[config.mk]
export PLATFORM = asap7
export DESIGN_NAME = ps2_key_event_filter_flat
export DESIGN_NICKNAME = d
export VERILOG_FILES = /design/src/rtl/ps2_key_event_filter_pkg.sv /design/src/rtl/ps2_key_event_filter_if.sv /design/src/rtl/ps2_key_event_filter_ev_fifo.sv /design/src/rtl/ps2_key_event_filter.sv /design/src/flat_wrapper.sv
export SDC_FILE = /design/constraint.sdc
export NUM_CORES = 1
export LEC_CHECK = 0
export BUFFER_PORTS_ARGS = -buffer_cell BUFx2_ASAP7_75t_R
export CORE_MARGIN = 1
export CORE_UTILIZATION = 50
export CORNER = TC
export CTS_CLUSTER_DIAMETER = 30
export DETAILED_ROUTE_END_ITERATION = 10
export PLACE_DENSITY_LB_ADDON = 0.25
export SYNTH_ARGS = -nofsm -noshare
export SYNTH_HDL_FRONTEND = slang
export SYNTH_HIERARCHICAL = 1
export SYNTH_MINIMUM_KEEP_SIZE = 0
export SYNTH_SLANG_ARGS = --single-unit
[constraint.sdc]
# times in ps, capacitances in fF
create_clock -name clk -period 1730 [get_ports clk]
set_input_delay 432.5 -clock clk [delete_from_list [all_inputs] [get_ports clk]]
set_output_delay 432.5 -clock clk [all_outputs]
set_load 1 [all_outputs]
[src/rtl/ps2_key_event_filter_pkg.sv]
// Shared definitions for the PS/2 key event filter.
// Contents: protocol byte codes, the discard set, the decoder state encoding,
// the queued event payload and a discard-set membership helper.
package ps2_key_event_filter_pkg;

    localparam logic [7:0] PS2_E0 = 8'hE0;
    localparam logic [7:0] PS2_F0 = 8'hF0;
    localparam logic [7:0] PS2_E1 = 8'hE1;

    // Bytes that never belong to a key event (errors, BAT, echo, ack, resend).
    localparam logic [7:0] PS2_ERR0   = 8'h00;
    localparam logic [7:0] PS2_BAT_OK = 8'hAA;
    localparam logic [7:0] PS2_ECHO   = 8'hEE;
    localparam logic [7:0] PS2_ACK    = 8'hFA;
    localparam logic [7:0] PS2_BAT_NG = 8'hFC;
    localparam logic [7:0] PS2_RESEND = 8'hFE;
    localparam logic [7:0] PS2_ERR1   = 8'hFF;

    localparam int unsigned SKIP_W     = 3;
    localparam logic [SKIP_W-1:0] PAUSE_SKIP = SKIP_W'(7);
    localparam int unsigned EV_W       = 10;

    typedef enum logic [2:0] {
        ST_IDLE   = 3'd0,
        ST_EXT    = 3'd1,
        ST_BRK    = 3'd2,
        ST_EXTBRK = 3'd3,
        ST_SKIP   = 3'd4
    } dec_state_t;

    typedef struct packed {
        logic       ext;
        logic       brk;
        logic [7:0] code;
    } key_event_t;

    function automatic logic is_discard(input logic [7:0] b);
        return b inside {PS2_ERR0, PS2_BAT_OK, PS2_ECHO, PS2_ACK,
                         PS2_BAT_NG, PS2_RESEND, PS2_ERR1};
    endfunction

endpackage

[src/rtl/ps2_key_event_filter_if.sv]
// Key event handshake bus between the filter (master) and a consumer (slave).
// Signals: ev_valid/ev_code/ev_ext/ev_break from master, ev_ready from slave.
interface ps2_key_event_filter_if;
    logic       ev_valid;
    logic       ev_ready;
    logic [7:0] ev_code;
    logic       ev_ext;
    logic       ev_break;

    modport master (
        output ev_valid,
        output ev_code,
        output ev_ext,
        output ev_break,
        input  ev_ready
    );

    modport slave (
        input  ev_valid,
        input  ev_code,
        input  ev_ext,
        input  ev_break,
        output ev_ready
    );
endinterface

[src/rtl/ps2_key_event_filter_ev_fifo.sv]
// Synchronous first-word fall-through FIFO of key events.
// Ports: clk, reset (sync, active-high), push/din, pop/dout (head, zero when
// empty), full, empty, count (0..DEPTH).
module ps2_key_event_filter_ev_fifo
    import ps2_key_event_filter_pkg::*;
#(
    parameter int unsigned DEPTH  = 4,
    parameter int unsigned ADDR_W = 2
) (
    input  logic              clk,
    input  logic              reset,
    input  logic              push,
    input  key_event_t        din,
    input  logic              pop,
    output key_event_t        dout,
    output logic              full,
    output logic              empty,
    output logic [ADDR_W:0]   count
);

    localparam logic [ADDR_W:0] FULL_CNT = (ADDR_W+1)'(DEPTH);

    key_event_t          mem [DEPTH];
    logic [ADDR_W-1:0]   wr_ptr;
    logic [ADDR_W-1:0]   rd_ptr;
    logic                do_push;
    logic                do_pop;

    assign empty   = (count == '0);
    assign full    = (count == FULL_CNT);
    assign do_pop  = pop && !empty;
    // A full FIFO still accepts a push when the head leaves in the same cycle.
    assign do_push = push && (!full || do_pop);
    assign dout    = empty ? '0 : mem[rd_ptr];

    // Pointer and occupancy tracking; pointers wrap naturally at DEPTH.
    always_ff @(posedge clk) begin
        if (reset) begin
            wr_ptr <= '0;
            rd_ptr <= '0;
            count  <= '0;
        end else begin
            if (do_push) wr_ptr <= wr_ptr + ADDR_W'(1);
            if (do_pop)  rd_ptr <= rd_ptr + ADDR_W'(1);
            case ({do_push, do_pop})
                2'b10:   count <= count + (ADDR_W+1)'(1);
                2'b01:   count <= count - (ADDR_W+1)'(1);
                default: count <= count;
            endcase
        end
    end

    // Storage needs no reset: the head is masked while empty.
    always_ff @(posedge clk) begin
        if (do_push) mem[wr_ptr] <= din;
    end

endmodule

[src/rtl/ps2_key_event_filter.sv]
// Converts the kbd_protocol byte stream into whole key events and queues them.
// Ports: clk, reset (sync, active-high), flag (byte-ready level), scancode,
// ev (event handshake, master side), overflow (sticky event loss),
// ev_count (queued events).
module ps2_key_event_filter
    import ps2_key_event_filter_pkg::*;
#(
    parameter int unsigned FIFO_DEPTH      = 4,
    parameter int unsigned ADDR_W          = 2,
    parameter bit          SUPPRESS_REPEAT = 1'b1
) (
    input  logic                    clk,
    input  logic                    reset,
    input  logic                    flag,
    input  logic [7:0]              scancode,
    ps2_key_event_filter_if.master  ev,
    output logic                    overflow,
    output logic [ADDR_W:0]         ev_count
);

    logic              flag_q;
    logic              byte_stb;
    dec_state_t        state;
    dec_state_t        state_nx;
    logic [SKIP_W-1:0] skip_cnt;
    logic [SKIP_W-1:0] skip_nx;
    logic              restart;
    logic              complete;
    key_event_t        cand;
    logic              held_valid;
    logic [8:0]        held;
    logic              held_match;
    logic              drop;
    logic              push;
    logic              pop;
    logic              fifo_full;
    logic              fifo_empty;
    key_event_t        head;

    assign byte_stb = flag && !flag_q;

    // Byte decoder: next state, skip count and completed-event candidate.
    always_comb begin
        state_nx = state;
        skip_nx  = skip_cnt;
        restart  = 1'b0;
        complete = 1'b0;
        cand     = '0;
        if (byte_stb) begin
            if (state == ST_SKIP) begin
                // Pause tail bytes are swallowed whatever their value.
                if (skip_cnt == SKIP_W'(1)) state_nx = ST_IDLE;
                else                        skip_nx  = skip_cnt - SKIP_W'(1);
            end else if (is_discard(scancode)) begin
                state_nx = ST_IDLE;
            end else begin
                unique case (state)
                    ST_EXT: begin
                        if (scancode == PS2_F0)      state_nx = ST_EXTBRK;
                        else if (scancode == PS2_E0) state_nx = ST_EXT;
                        else begin
                            complete = 1'b1;
                            cand     = '{ext: 1'b1, brk: 1'b0, code: scancode};
                            state_nx = ST_IDLE;
                        end
                    end
                    ST_BRK, ST_EXTBRK: begin
                        // A fresh F0/E1 mid-break means we lost sync: start over.
                        if (scancode == PS2_F0 || scancode == PS2_E1) restart = 1'b1;
                        else begin
                            complete = 1'b1;
                            cand     = '{ext: (state == ST_EXTBRK), brk: 1'b1, code: scancode};
                            state_nx = ST_IDLE;
                        end
                    end
                    default: restart = 1'b1;
                endcase

                if (restart) begin
                    if (scancode == PS2_E0)      state_nx = ST_EXT;
                    else if (scancode == PS2_F0) state_nx = ST_BRK;
                    else if (scancode == PS2_E1) begin
                        state_nx = ST_SKIP;
                        skip_nx  = PAUSE_SKIP;
                    end else begin
                        complete = 1'b1;
                        cand     = '{ext: 1'b0, brk: 1'b0, code: scancode};
                        state_nx = ST_IDLE;
                    end
                end
            end
        end
    end

    // Typematic repeats of the held key are dropped; everything else is queued.
    assign held_match = held_valid && (held == {cand.ext, cand.code});
    assign drop       = complete && !cand.brk && held_match && SUPPRESS_REPEAT;
    assign push       = complete && !drop;
    assign pop        = ev.ev_valid && ev.ev_ready;

    // Decoder state, held key and sticky overflow.
    always_ff @(posedge clk) begin
        if (reset) begin
            flag_q     <= 1'b0;
            state      <= ST_IDLE;
            skip_cnt   <= '0;
            held_valid <= 1'b0;
            held       <= '0;
            overflow   <= 1'b0;
        end else begin
            flag_q   <= flag;
            state    <= state_nx;
            skip_cnt <= skip_nx;
            if (complete) begin
                if (!cand.brk) begin
                    if (!held_match) begin
                        held_valid <= 1'b1;
                        held       <= {cand.ext, cand.code};
                    end
                end else if (held_match) begin
                    held_valid <= 1'b0;
                end
            end
            if (push && fifo_full && !pop) overflow <= 1'b1;
        end
    end

    ps2_key_event_filter_ev_fifo #(
        .DEPTH  (FIFO_DEPTH),
        .ADDR_W (ADDR_W)
    ) u_ev_fifo (
        .clk   (clk),
        .reset (reset),
        .push  (push),
        .din   (cand),
        .pop   (pop),
        .dout  (head),
        .full  (fifo_full),
        .empty (fifo_empty),
        .count (ev_count)
    );

    assign ev.ev_valid = !fifo_empty;
    assign ev.ev_code  = head.code;
    assign ev.ev_ext   = head.ext;
    assign ev.ev_break = head.brk;

endmodule

[src/flat_wrapper.sv]
// flat-port wrapper written by rule: the top's interface ports become plain ports
module ps2_key_event_filter_flat import ps2_key_event_filter_pkg::*;
#(
    parameter int unsigned FIFO_DEPTH      = 4,
    parameter int unsigned ADDR_W          = 2,
    parameter bit          SUPPRESS_REPEAT = 1'b1
)
  (clk, reset, flag, scancode, overflow, ev_count, ev_ev_valid, ev_ev_code, ev_ev_ext, ev_ev_break, ev_ev_ready);
  ps2_key_event_filter_if ev_i ();
  input  logic clk;
  input  logic reset;
  input  logic flag;
  input  logic [7:0] scancode;
  output logic overflow;
  output logic [ADDR_W:0] ev_count;
  output wire logic [$bits(ev_i.ev_valid)-1:0] ev_ev_valid;
  output wire logic [$bits(ev_i.ev_code)-1:0] ev_ev_code;
  output wire logic [$bits(ev_i.ev_ext)-1:0] ev_ev_ext;
  output wire logic [$bits(ev_i.ev_break)-1:0] ev_ev_break;
  input wire logic [$bits(ev_i.ev_ready)-1:0] ev_ev_ready;
  assign ev_ev_valid = ev_i.ev_valid;
  assign ev_ev_code = ev_i.ev_code;
  assign ev_ev_ext = ev_i.ev_ext;
  assign ev_ev_break = ev_i.ev_break;
  assign ev_i.ev_ready = ev_ev_ready;
  ps2_key_event_filter #(.FIFO_DEPTH(FIFO_DEPTH), .ADDR_W(ADDR_W), .SUPPRESS_REPEAT(SUPPRESS_REPEAT)) u_core (.clk(clk), .reset(reset), .flag(flag), .scancode(scancode), .ev(ev_i), .overflow(overflow), .ev_count(ev_count));
endmodule
**Yosys cells after proc, flatten, opt, wreduce, memory -nomap -nowiden**

Memory sizes are Yosys's and may differ from the RTL's. A register that Yosys moved wholly into a read port is not among the register bits.
Index checks and enable logic that the tools add are counted.

- Mux-type cells: 54
- $add $sub $neg: 5
- Bitwise gates (word level): 2
- Shift operators: 0
- Multiply operators: 0
- Reductions and logical operators: 30
- Equal/unequal tests: 26
- Divide/modulo/power cells: 0
- $lt $le $gt $ge: 0

Operators with widths:

| cell | count |
|---|---|
| $mux 10 | 11 |
| $eq 8x8->1 const B | 9 |
| $mux 3 | 16 |
| $mux 1 | 20 |
| $pmux 10 s2 | 1 |
| $pmux 3 s2 | 2 |
| $logic_and 1x1->1 | 10 |
| $eq 9x9->1 | 1 |
| $logic_not 8->1 | 1 |
| $ne 2x1->1 const B | 4 |
| $reduce_and 7->1 | 1 |
| $reduce_bool 7->1 | 1 |
| $eq 3x1->1 const B | 2 |
| $eq 3x2->1 const B | 2 |
| $eq 3x3->1 const B | 2 |
| $logic_not 1->1 | 6 |
| $ne 2x2->1 const B | 3 |
| $reduce_and 3->1 | 2 |
| $reduce_bool 2->1 | 3 |
| $sub 3x1->3 const B | 2 |
| $ne 5x3->1 const B | 1 |
| $reduce_bool 5->1 | 1 |
| $add 2x1->2 const B | 2 |
| $mux 2 | 2 |
| other kinds (9) | 12 |

- Memories: 1
- Register bits after elaboration: 25
- Input port bits: 12
- Bits in writable memories: 40
- Bits in read-only memories: 0
- Logic and storage cells: 127
- Bits in latches: 0
- Output and inout port bits: 15

Memories:

| memory | words | bits a word | read ports | clocked after memory_dff | wr ports | RTL line | RTL |
|---|---|---|---|---|---|---|---|
| u_core.u_ev_fifo.mem | 4 | 10 | 1 | 1 | 1 | ps2_key_event_filter_ev_fifo.sv:23 | `key_event_t mem [DEPTH];` |

**Longest topological paths before layout**

Gate-level depths: netlist of run 1.

- Word-level depth: 19
- Mapped depth: 17
- Mapped depth without buffers: 13

**Cells and area by module**

The synthesis of run 1 kept the hierarchy.

Modules (own cells, without submodules):

| module | times used | seq. area each (um^2) | area each (um^2) | cells an instance |
|---|---|---|---|---|
| ps2_key_event_filter_ev_fifo | 1 | 14.288 | 35.167 | 278 |
| ps2_key_event_filter | 1 | 5.249 | 19.596 | 164 |

**Least setup slack after synthesis of run 1**

No wires, ideal clock.

- Path kind: input -> register
- From: in scancode[5]
- To: mem u_core/u_ev_fifo/mem[1][1] (netlist name)
- Stages: 17
- Setup time: 17.0 ps
- Setup slack: 842.6 ps
- Path buffers: 4
- Arrival time: 870.4 ps
- Data required time: 1713.0 ps
- Cells stage by stage: BUFx2 -> NAND2x1 -> OR5x1 -> AO21x1 -> AND3x2 -> OA211x2 -> BUFx6f -> XNOR2x1 -> OR4x1 -> OR2x2 -> OA21x2 -> BUFx3 -> INVx2 -> AOI211x1 -> NAND2x1 -> BUFx6f -> AO21x2

RTL lines:

| what | RTL line | RTL |
|---|---|---|
| start, declared | flat_wrapper.sv:13 | `input logic [7:0] scancode;` |
| end, declared | ps2_key_event_filter_ev_fifo.sv:23 |  |

**Final worst setup path of run 1**

- From: in scancode[0]
- To: mem u_core/u_ev_fifo/mem[1][9] (netlist name)

- Longest elaborated chain between the ends: 19
- Elaborated cells between the ends (all ways): 49
- Classes of those cells: eq/ne: 10; mux: 29; reduce/logical: 10

RTL lines:

| what | RTL line | RTL |
|---|---|---|
| $eq 8x8->1, on equally long branches | n/a |  |
| $mux 10 / $logic_or 1x1->1 (equally long branches) | ps2_key_event_filter.sv:60, ps2_key_event_filter.sv:69 |  |
| $mux 10, or another cell as far along | ps2_key_event_filter.sv:59 | `if (scancode == PS2_F0) state_nx = ST_EXTBRK;` |
| $pmux 10 s2 / $pmux 1 s2 (equally long branches) | ps2_key_event_filter.sv:57 | `unique case (state)` |
| $mux 10 / $mux 1 (equally long branches) | ps2_key_event_filter.sv:82, ps2_key_event_filter.sv:54 |  |
| $mux 10 / $mux 1 (equally long branches) | ps2_key_event_filter.sv:81, ps2_key_event_filter.sv:50 |  |
| $mux 10 / $mux 1 (equally long branches) | ps2_key_event_filter.sv:80, ps2_key_event_filter.sv:49 |  |
| $mux 10 | ps2_key_event_filter.sv:79 | `if (restart) begin` |
| [... 4 more ...] | n/a |  |
| $logic_and 1x1->1, on equally long branches | ps2_key_event_filter.sv:96, ps2_key_event_filter.sv:97 |  |
| $logic_and 1x1->1 | ps2_key_event_filter.sv:97 | `assign drop = complete && !cand.brk && held_match && SUPPRESS_REPEAT;` |
| $logic_not 1->1 | ps2_key_event_filter.sv:98 | `assign push = complete && !drop;` |
| $logic_and 1x1->1 (*) | ps2_key_event_filter.sv:98 |  |
| via u_core.push | ps2_key_event_filter.sv:34 | `logic push;` |
| $logic_and 1x1->1 (*) | ps2_key_event_filter_ev_fifo.sv:33 | `assign do_push = push && (!full \|\| do_pop);` |
| $mux 1 (*) | ps2_key_event_filter_ev_fifo.sv:55 | `if (do_push) mem[wr_ptr] <= din;` |
| $mux 1 (implied by the code) (*) | ps2_key_event_filter_ev_fifo.sv:55 |  |

The timed path passes the listed nets; every way through them passes the cells marked *. The select of a mux whose other input is x is not followed.

==> flow_metrics.py, run 1 <==
metrics = {
    "outcome": {
        "status": "complete, no violations",
    },
    "critical_path": {
        "cp_cell_sequence": "BUFx2 > OR4x1 > OR3x1 > AO21x1 > AND3x2 > OA211x2 > XNOR2x1 > OR4x1 > OR2x2 > OA21x2 > INVx2 > AOI211x1 > NAND2x1 > AO21x2",
        "r2r_slack_ps": 1112,
        "crit_arrival_ps": 975,
        "crit_path_end_kind": "register",
        "rr_worst_depth": 13,
        "cp_slowest_cell": "NAND2x1",
        "cp_max_fo": 13,
        "startpoint": "scancode[0]",
        "required_ps": 1778,
        "r2r_end": "u_core/u_ev_fifo/mem[1][9]",
        "crit_path_end": "u_core/u_ev_fifo/mem[1][9]",
        "max_stage_delay_ps": 81,
        "critical_path_class": "input pin to register",
        "start_kind": "input pin",
        "crit_cells": 14,
        "worst_path_most_repeated_cell": "OR4x1",
        "crit_buf_inv": 2,
        "r2r_start": "u_core/state[1]",
        "crit_family": "simple AND/OR/NAND/NOR gates",
    },
    "logic_synthesis": {
        "netlist_top_cells_area": "DFFHQNx1 (36%), OA21x2 (11%), NAND2x1 (8.9%)",
        "synth_ff_type": "DFFHQNx1",
        "synth_top_cell_by_area": "DFFHQNx1",
        "netlist.area_leader.share": 0.357,
        "synth_common_cells": "DFFHQNx1 (67), OA21x2 (61), INVx1 (57), NAND2x1 (56), OA211x2 (26)",
        "synth_area_um2": 54.8,
        "ys_types": 40,
        "synth-seq-area-share": 0.357,
        "netlist_instances": 442,
        "async_flop_share": 0,
        "syn_nets": 454,
        "synth-seq-cells": 67,
        "avgSynthCellArea_um2": 0.124,
        "yosys_warnings": 34,
        "synth_most_common_cell": "DFFHQNx1",
    },
    "drt": {
        "m3_wirelength_um": 449,
        "wl_per_cell_um": 1.73,
        "dr.first_iter.drc_count": 28,
        "drtPass1Iterations": 3,
        "viasPerCell": 6.82,
        "drtAntennaViolNets": 0,
        "drt_drc_violations_left": 0,
        "wl_m4_um": 47,
        "wl_m2_um": 398,
        "wl_um": 919,
        "vias": 3628,
        "routed.top_layer": "M5",
    },
    "global_route": {
        "gr-total-overflow": 0,
        "grt_use_total": 0.0750,
        "grt_pass1_vias": 3378,
        "grt_first_pass_wirelength_um": 1490,
        "grt_max_degree": 41,
    },
    "timing": {
        "worstMarginPinSlew_ps": 187,
        "relSlewSlack": 0.414,
        "hold_viol_final": 0,
        "finalSetupViolations": 0,
        "period_share": 0.536,
        "fmax_ghz": 1.08,
        "rsz0062_at_grt": "no",
        "tns_ps": 0,
        "finalClockSkew_ps": 5.20,
        "slew_violations": 0,
        "period_needed_ps": 927,
    },
    "cts": {
        "cts_tree": "built",
        "clkLatencyLatePin_ps": 62,
        "root_buffer": "BUFx2",
        "cts_resized": 0,
        "cts_max_level": 3,
        "cts_setup_buffers": 0,
        "postCtsHoldBufs": 0,
        "clk_pin_slew_worst_paths_ps": 32,
        "cts_made_buffers": 9,
        "cts_buffer_depth": 2,
        "cts.sinks": 67,
    },
    "cells_and_area": {
        "finish.utilization": 0.540,
        "finalNonFillerCells": 532,
        "drive_gt1_frac": 0.419,
        "antenna_cells": 0,
        "fin_nets": 464,
        "area_delta_synth_final_pct": 5.51,
    },
    "place": {
        "port_buffers": 26,
        "place_congestion": 0.544,
        "hpwl_um": 644,
        "place_inst": 517,
    },
    "flow_run": {
        "cap_violations": 0,
    },
    "floorplanning": {
        "initial_utilization": 0.512,
        "io_pins": 27,
        "core.rowCount": 38,
        "fp.dieH_um": 12.5,
        "dieArea_um2": 155,
        "coreArea_um2": 107,
        "chipWidth_um": 12.5,
    },
    "pwr": {
        "p_leak_nw": 51.5,
        "power_density_nw_per_um2": 2340,
        "ir_worst_vdd_mv": 0.900,
    },
    "hold_path": {
        "hp-class": "register to register",
    },
}
[metal layers]
layer | global-route usage | vias to the layer above
M7 | 0 | -
M6 | 0 | 0
M4 | 0.0196 | 27
M5 | 0.0276 | 0
M1 | - | 1493
M2 | 0.170 | 1974
M3 | 0.150 | 134
[worst min path at each step]
stage	from	end	cells past startpoint
after floorplan	u_core/u_ev_fifo/mem[2][0]	u_core/u_ev_fifo/mem[2][0]	2
after global placement	u_core/u_ev_fifo/mem[3][5]	u_core/u_ev_fifo/mem[3][5]	2
after detailed placement	u_core/u_ev_fifo/mem[3][2]	u_core/u_ev_fifo/mem[3][2]	2
after CTS	u_core/u_ev_fifo/mem[3][2]	u_core/u_ev_fifo/mem[3][2]	2
after global routing	u_core/u_ev_fifo/mem[3][5]	u_core/u_ev_fifo/mem[3][5]	2
final	u_core/u_ev_fifo/mem[3][5]	u_core/u_ev_fifo/mem[3][5]	2
[worst reg2reg max path: stages (launching register included)]
cell	delay, ps
DFFHQNx1	78
INVx1	46
AO31x2	32
AO211x2	28
AND4x2	42
AND2x2	33
XNOR2x2	38
OR5x1	50
OR2x2	28
OA21x2	40
INVx2	25
AOI211x1	43
NAND2x1	82
AO21x2	41
[flip-flops by register name, summed over array words and instances, names as in the netlist, named ones only]
| register | cells |
|---|---|
| u_core/overflow | 1 |
| u_core/state | 3 |
| u_core/u_ev_fifo/count | 3 |
| u_core/u_ev_fifo/mem | 40 |
| u_core/u_ev_fifo/rd_ptr | 2 |
| u_core/skip_cnt | 3 |
| u_core/flag_q | 1 |
| u_core/held | 9 |
| u_core/held_valid | 1 |
| u_core/u_ev_fifo/wr_ptr | 2 |
[report_power, final]
group	leakage [nW]	internal [mW]	switching [mW]
Combinational	34.7	0.0210	0.0141
Sequential	15.0	0.0627	0.00752
Clock	1.81	0.0146	0.0154
[cell usage in the layout (no fill, tap or decap)]
cell type  netlist  routed
AND2x2          21      21
AND2x4           2       2
AND3x1          21      21
AND3x2           1       1
AND4x1           4       4
AND4x2           1       1
AND5x1           3       3
AO211x2          3       3
AO21x1           6       6
AO21x2           9       9
AO221x1          1       1
AO22x1           1       1
AO31x2           1       1
AO32x1           1       1
AOI211x1         3       3
AOI21x1          3       3
BUFx10           0       3
BUFx2           18      37
BUFx3            3       1
BUFx4f           0       1
DFFHQNx1        67      67
INVx1           57      57
INVx2            2       2
MAJx2            1       1
NAND2x1         56      56
NAND2x2          1       1
NAND3x1          3       3
NOR2x1          19      19
NOR2x2           1       1
OA211x2         26      26
OA21x2          61      61
OA33x2           1       1
OAI21x1          2       2
OR2x2            7       7
OR3x1            8       8
OR4x1            6       6
OR5x1            3       3
XNOR2x1          1       1
XNOR2x2          7       7
XOR2x2           4       4
[kinds of logic (layout without fill, tap and decap cells)]
group                    after synthesis  count (layout)  share of synthesized area
AND/OR/NAND/NOR                      157             157                      0.266
AO/OA/AOI/OAI                        118             118                      0.243
buffers and inverters                 87             101                     0.0972
flip-flops                            67              67                      0.357
XOR/XNOR                              12              12                     0.0354
adder cells (fa/ha/maj)                1               1                    0.00240
[metrics by stage]
step	setup WS, ps	power (mW)	area (um2)	hold WS (ps)
2_1_floorplan	843	0.104	54.8	64.3
3_3_place_gp	753	0.107	56.2	65.5
3_5_place_dp	742	0.107	56.2	65.4
4_1_cts	812	0.136	57.8	64.6
5_1_grt	794	0.140	57.8	66.0
6_report	803	0.135	57.8	64.6
[area by class of cell]
class,instances,area [um2]
clock buffers,15,1.53
fillers,597,49.1
inverters,59,2.61
multi-input cells,288,29.9
flip-flops and latches,67,19.5
well taps,76,2.22
repair buffers,27,1.98
Note: power is estimated with default switching activity, not from simulation.
==> run 2, diff against run 1 <==
Settings changed: ABC_AREA set to 1.
Clock period 1730 ps to 830 ps, I/O delays scaled along.
==> flow_metrics.py, run 2 <==
metrics = {
    "place": {
        "place_congestion": 0.572,
        "place_inst": 557,
        "hpwl_um": 751,
        "port_buffers": 26,
    },
    "flow_run": {
        "cap_violations": 0,
    },
    "cells_and_area": {
        "top_regs": "u_core/u_ev_fifo/mem (40), u_core/held (9)",
        "area_delta_synth_final_pct": 6.63,
        "regMostFlops": "u_core/u_ev_fifo/mem",
        "layout_common_cells": "NAND2x1 (71), DFFHQNx1 (67), OAI21x1 (56)",
        "antenna_cells": 0,
        "finalNonFillerCells": 573,
        "layout_commonest_cell": "NAND2x1",
        "largest_reg_flops": 40,
        "fin_nets": 500,
        "drive_gt1_frac": 0.223,
        "fillers": 608,
        "finish.utilization": 0.541,
    },
    "floorplanning": {
        "core.rowCount": 40,
        "io_pins": 27,
        "dieArea_um2": 167,
        "chipWidth_um": 12.9,
        "initial_utilization": 0.507,
        "coreArea_um2": 118,
        "fp.dieH_um": 12.9,
    },
    "cts": {
        "postCtsHoldBufs": 0,
        "clk_pin_slew_worst_paths_ps": 23,
        "root_buffer": "BUFx4",
        "cts_max_level": 3,
        "cts_resized": 0,
        "cts_made_buffers": 9,
        "clkLatencyLatePin_ps": 63,
        "cts_setup_buffers": 0,
        "cts.sinks": 67,
        "cts_buffer_depth": 2,
        "cts_tree": "built",
    },
    "critical_path": {
        "max_stage_delay_ps": 66,
        "crit_path_end_kind": "register",
        "cp_slowest_cell": "AND3x1",
        "cp_max_fo": 14,
        "crit_family": "simple AND/OR/NAND/NOR gates",
        "critical_path_class": "input pin to register",
        "start_kind": "input pin",
        "crit_arrival_ps": 704,
        "crit_buf_inv": 4,
        "required_ps": 878,
        "cp_cell_sequence": "BUFx2 > INVx5 > NOR2x2 > NAND2x2 > NOR2x2 > OAI21x1 > NAND2x2 > NAND2x2 > NAND3x1 > NAND2x1 > NOR2x1 > NAND2x1 > NOR2x1 > AOI21x1 > INVx1 > AOI21x1 > AND3x1 > BUFx6f > NAND2x1 > OAI21x1",
    },
    "outcome": {
        "status": "complete, no violations",
    },
    "timing": {
        "hold_slack_ps": 50.9,
        "finalSetupViolations": 0,
        "hold_viol_final": 0,
        "worstMarginPinSlew_ps": 170,
        "fmax_ghz": 1.53,
        "period_share": 0.790,
        "relSlewSlack": 0.469,
        "tns_ps": 0,
        "slew_violations": 0,
        "period_needed_ps": 656,
        "rsz0062_at_grt": "no",
        "finalClockSkew_ps": 3.70,
    },
    "drt": {
        "wl_um": 979,
        "vias": 3775,
        "viasPerCell": 6.59,
        "drtPass1Iterations": 4,
        "drtAntennaViolNets": 0,
        "dr.first_iter.drc_count": 44,
        "drt_drc_violations_left": 0,
        "wl_per_cell_um": 1.71,
    },
    "pwr": {
        "power_density_nw_per_um2": 4340,
        "ir_worst_vdd_mv": 2.60,
        "p_leak_nw": 54.0,
    },
    "logic_synthesis": {
        "async_flop_share": 0,
        "synth-seq-cells": 67,
        "yosys_warnings": 34,
        "synth_area_um2": 59.8,
        "syn_nets": 482,
        "synth_most_common_cell": "NAND2x1",
        "ys_types": 33,
        "netlist_top_cells_area": "DFFHQNx1 (33%), OAI21x1 (11%), NAND2x1 (10%)",
        "netlist.area_leader.share": 0.327,
        "synth_common_cells": "NAND2x1 (71), DFFHQNx1 (67), OAI21x1 (56), AO21x1 (43), NOR2x1 (43)",
        "avgSynthCellArea_um2": 0.127,
        "synth_top_cell_by_area": "DFFHQNx1",
        "netlist_instances": 470,
        "synth_ff_type": "DFFHQNx1",
        "synth-seq-area-share": 0.327,
    },
    "global_route": {
        "grt_use_total": 0.0761,
        "gr-total-overflow": 0,
        "grt_max_degree": 22,
        "grt_pass1_vias": 3558,
        "grt_first_pass_wirelength_um": 1640,
    },
    "hold_path": {
        "hp-class": "register to register",
    },
}
## run 2: cell count changes after synthesis, sizes merged, moves of 28 or more
cell and change:
NOR2 +34, NAND2 +28, OAI21 +54, AO21 +28, AOI21 +36, OA21 -45
## run 2: area by class of cell
class                           count  area, um2  share of cell area
Clock inverter                      5      0.510             0.00801
Sequential cell                    67       19.5               0.306
Multi-Input combinational cell    333       35.3               0.554
Clock buffer                       11       1.47              0.0231
Timing Repair Buffer               28       2.13              0.0334
Tap cell                           80       2.33              0.0366
Inverter                           49       2.43              0.0382
## run 2: worst paths after layout
kind                                                  from                    endpoint  slack, ps  cells past startpoint
worst max register to register             u_core/state[2]  u_core/u_ev_fifo/mem[2][0]        288                     18
worst min-delay path            u_core/u_ev_fifo/mem[3][9]  u_core/u_ev_fifo/mem[3][9]         51                      1
worst min register to register  u_core/u_ev_fifo/mem[3][9]  u_core/u_ev_fifo/mem[3][9]         51                      1
worst max-delay path                           scancode[5]  u_core/u_ev_fifo/mem[2][0]        174                     20
## run 2: kinds of logic after synthesis
group / after synthesis / share of synthesized area
buffers and inverters: 70 / 0.0822
AND/OR/NAND/NOR: 174 / 0.302
flip-flops: 67 / 0.327
AO/OA/AOI/OAI: 158 / 0.286
XOR/XNOR: 1 / 0.00268
## run 2: power breakdown
group | switching, mW | internal, mW
clock network | 0.0397 | 0.0373
registers | 0.0162 | 0.130
logic | 0.0313 | 0.0225
total | 0.0871 | 0.189
## run 2: routing by layer
metal	wire length [um]	track usage
M2	427	0.182
M3	475	0.147
M4	51	0.0183
M5	24	0.0251
M6	0	0
M7	0	0
## run 2: per-stage QoR
stage | worst slack (ps) | power, mW | cell area [um2]
finish | 174 | 0.277 | 63.7
global placement | 114 | 0.203 | 61.8
floorplan | 203 | 0.197 | 59.8
CTS | 179 | 0.278 | 63.7
detailed placement | 107 | 0.204 | 61.8
global route | 154 | 0.285 | 63.7
==> run 3, diff against run 2 <==
Clock period 830 ps to 560 ps, I/O delays scaled along.
==> flow_metrics.py, run 3 (same netlist as run 2, synthesis figures left out) <==
metrics = {
    "pwr": {
        "ir_worst_vdd_mv": 3.39,
        "power_density_nw_per_um2": 5770,
        "p_leak_nw": 63.8,
        "power_uw": 399,
    },
    "floorplanning": {
        "coreArea_um2": 118,
        "fp.dieH_um": 12.9,
        "core.rowCount": 40,
        "chipWidth_um": 12.9,
        "io_pins": 27,
        "dieArea_um2": 167,
        "initial_utilization": 0.507,
    },
    "drt": {
        "m3_wirelength_um": 499,
        "routed.top_layer": "M5",
        "wl_m4_um": 68,
        "drtPass1Iterations": 3,
        "drt_drc_violations_left": 0,
        "wl_um": 1020,
        "wl_per_cell_um": 1.62,
        "viasPerCell": 6.31,
        "drtAntennaViolNets": 0,
        "vias": 3991,
        "dr.first_iter.drc_count": 52,
        "wl_m2_um": 427,
    },
    "place": {
        "port_buffers": 26,
        "dp_slack_ps": -20.1,
        "hpwl_um": 816,
        "place_inst": 617,
        "place_congestion": 0.601,
    },
    "cts": {
        "clk_pin_slew_worst_paths_ps": 23,
        "cts_resized": 0,
        "cts_tree": "built",
        "cts_buffer_depth": 2,
        "root_buffer": "BUFx4",
        "cts_max_level": 3,
        "postCtsHoldBufs": 0,
        "cts_made_buffers": 9,
        "cts_setup_buffers": 0,
        "clkLatencyLatePin_ps": 62,
        "cts.sinks": 67,
    },
    "global_route": {
        "grt_use_total": 0.0818,
        "grt_first_pass_wirelength_um": 1770,
        "grt_pass1_vias": 4006,
        "grt_max_degree": 22,
        "gr-total-overflow": 0,
    },
    "timing": {
        "period_needed_ps": 515,
        "hold_viol_final": 0,
        "fmax_ghz": 1.94,
        "slew_violations": 0,
        "setup_slack_ps": 45.4,
        "relSlewSlack": 0.508,
        "finalSetupViolations": 0,
        "period_share": 0.919,
        "rsz0062_at_grt": "no",
        "worstMarginPinSlew_ps": 157,
        "finalClockSkew_ps": 4.47,
    },
    "cells_and_area": {
        "antenna_cells": 0,
        "fillers": 680,
        "finish.utilization": 0.587,
        "regArea_um2": 19.5,
        "layout_commonest_cell": "NAND2x1",
        "top_regs": "u_core/u_ev_fifo/mem (40), u_core/held (9)",
        "largest_reg_flops": 40,
        "area_delta_synth_final_pct": 15.6,
        "fin_nets": 560,
        "drive_gt1_frac": 0.306,
        "regMostFlops": "u_core/u_ev_fifo/mem",
        "layout_common_cells": "NAND2x1 (71), DFFHQNx1 (67), OAI21x1 (56)",
        "multi_input_area_um2": 35.3,
        "finalNonFillerCells": 632,
    },
    "critical_path": {
        "crit_path_end_kind": "register",
        "start_kind": "input pin",
        "cp_max_fo": 10,
        "required_ps": 614,
        "cp_slowest_cell": "AND3x1",
        "cp_cell_sequence": "BUFx2 > INVx5 > NOR2x2 > NAND2x2 > NOR2x2 > INVx1 > AOI21x1 > NAND2x1 > NAND2x2 > INVx3 > OAI21x1 > NAND2x1 > NOR2x2 > NAND2x2 > NOR2x1 > AOI21x1 > INVx1 > AOI21x1 > AND3x1 > BUFx6f > BUFx3 > OAI21x1",
        "critical_path_class": "input pin to register",
        "crit_buf_inv": 7,
        "max_stage_delay_ps": 40,
        "crit_arrival_ps": 569,
        "crit_family": "simple AND/OR/NAND/NOR gates",
    },
    "outcome": {
        "status": "complete, no violations",
    },
    "flow_run": {
        "cap_violations": 0,
    },
    "hold_path": {
        "hp-class": "register to register",
    },
}
## run 3: path summary, 6_finish.rpt
kind | from | end | slack (ps) | cells past startpoint
worst max-delay path | scancode[5] | u_core/u_ev_fifo/mem[0][0] | 45 | 22
worst min-delay path | u_core/u_ev_fifo/mem[3][8] | u_core/u_ev_fifo/mem[3][8] | 50 | 1
worst max register to register | u_core/state[2] | u_core/u_ev_fifo/mem[0][0] | 73 | 16
worst min register to register | u_core/u_ev_fifo/mem[3][8] | u_core/u_ev_fifo/mem[3][8] | 50 | 1
## run 3: metal layers
layer | up-vias | GRT usage
M1 | 1688 | -
M2 | 2154 | 0.189
M3 | 120 | 0.163
M4 | 29 | 0.0221
M5 | 0 | 0.0261
M6 | 0 | 0
M7 | - | 0
## run 3: per-stage QoR
step                hold slack [ps]  setup TNS [ps]  cell area [um2]
global placement               50.6            -545             67.6
floorplan                      49.4               0             59.8
finish                         50.5               0             69.1
global route                   52.5               0             69.1
CTS                            51.0               0             69.1
detailed placement             51.0            -752             67.6
## run 3: report_power, final
part | leakage, nW | internal (mW) | switching, mW
clock | 1.79 | 0.0413 | 0.0515
combinational | 47.0 | 0.0415 | 0.0492
sequential | 15.0 | 0.193 | 0.0230
total | 63.8 | 0.275 | 0.124
## run 3: area by class of cell
cell class                 count  share of cell area
multi-input combinational    333               0.511
sequential                    67               0.283
inverter                      49              0.0352
tap                           80              0.0337
clock buffer                  12              0.0184
timing repair buffer          88               0.115
clock inverter                 3             0.00380
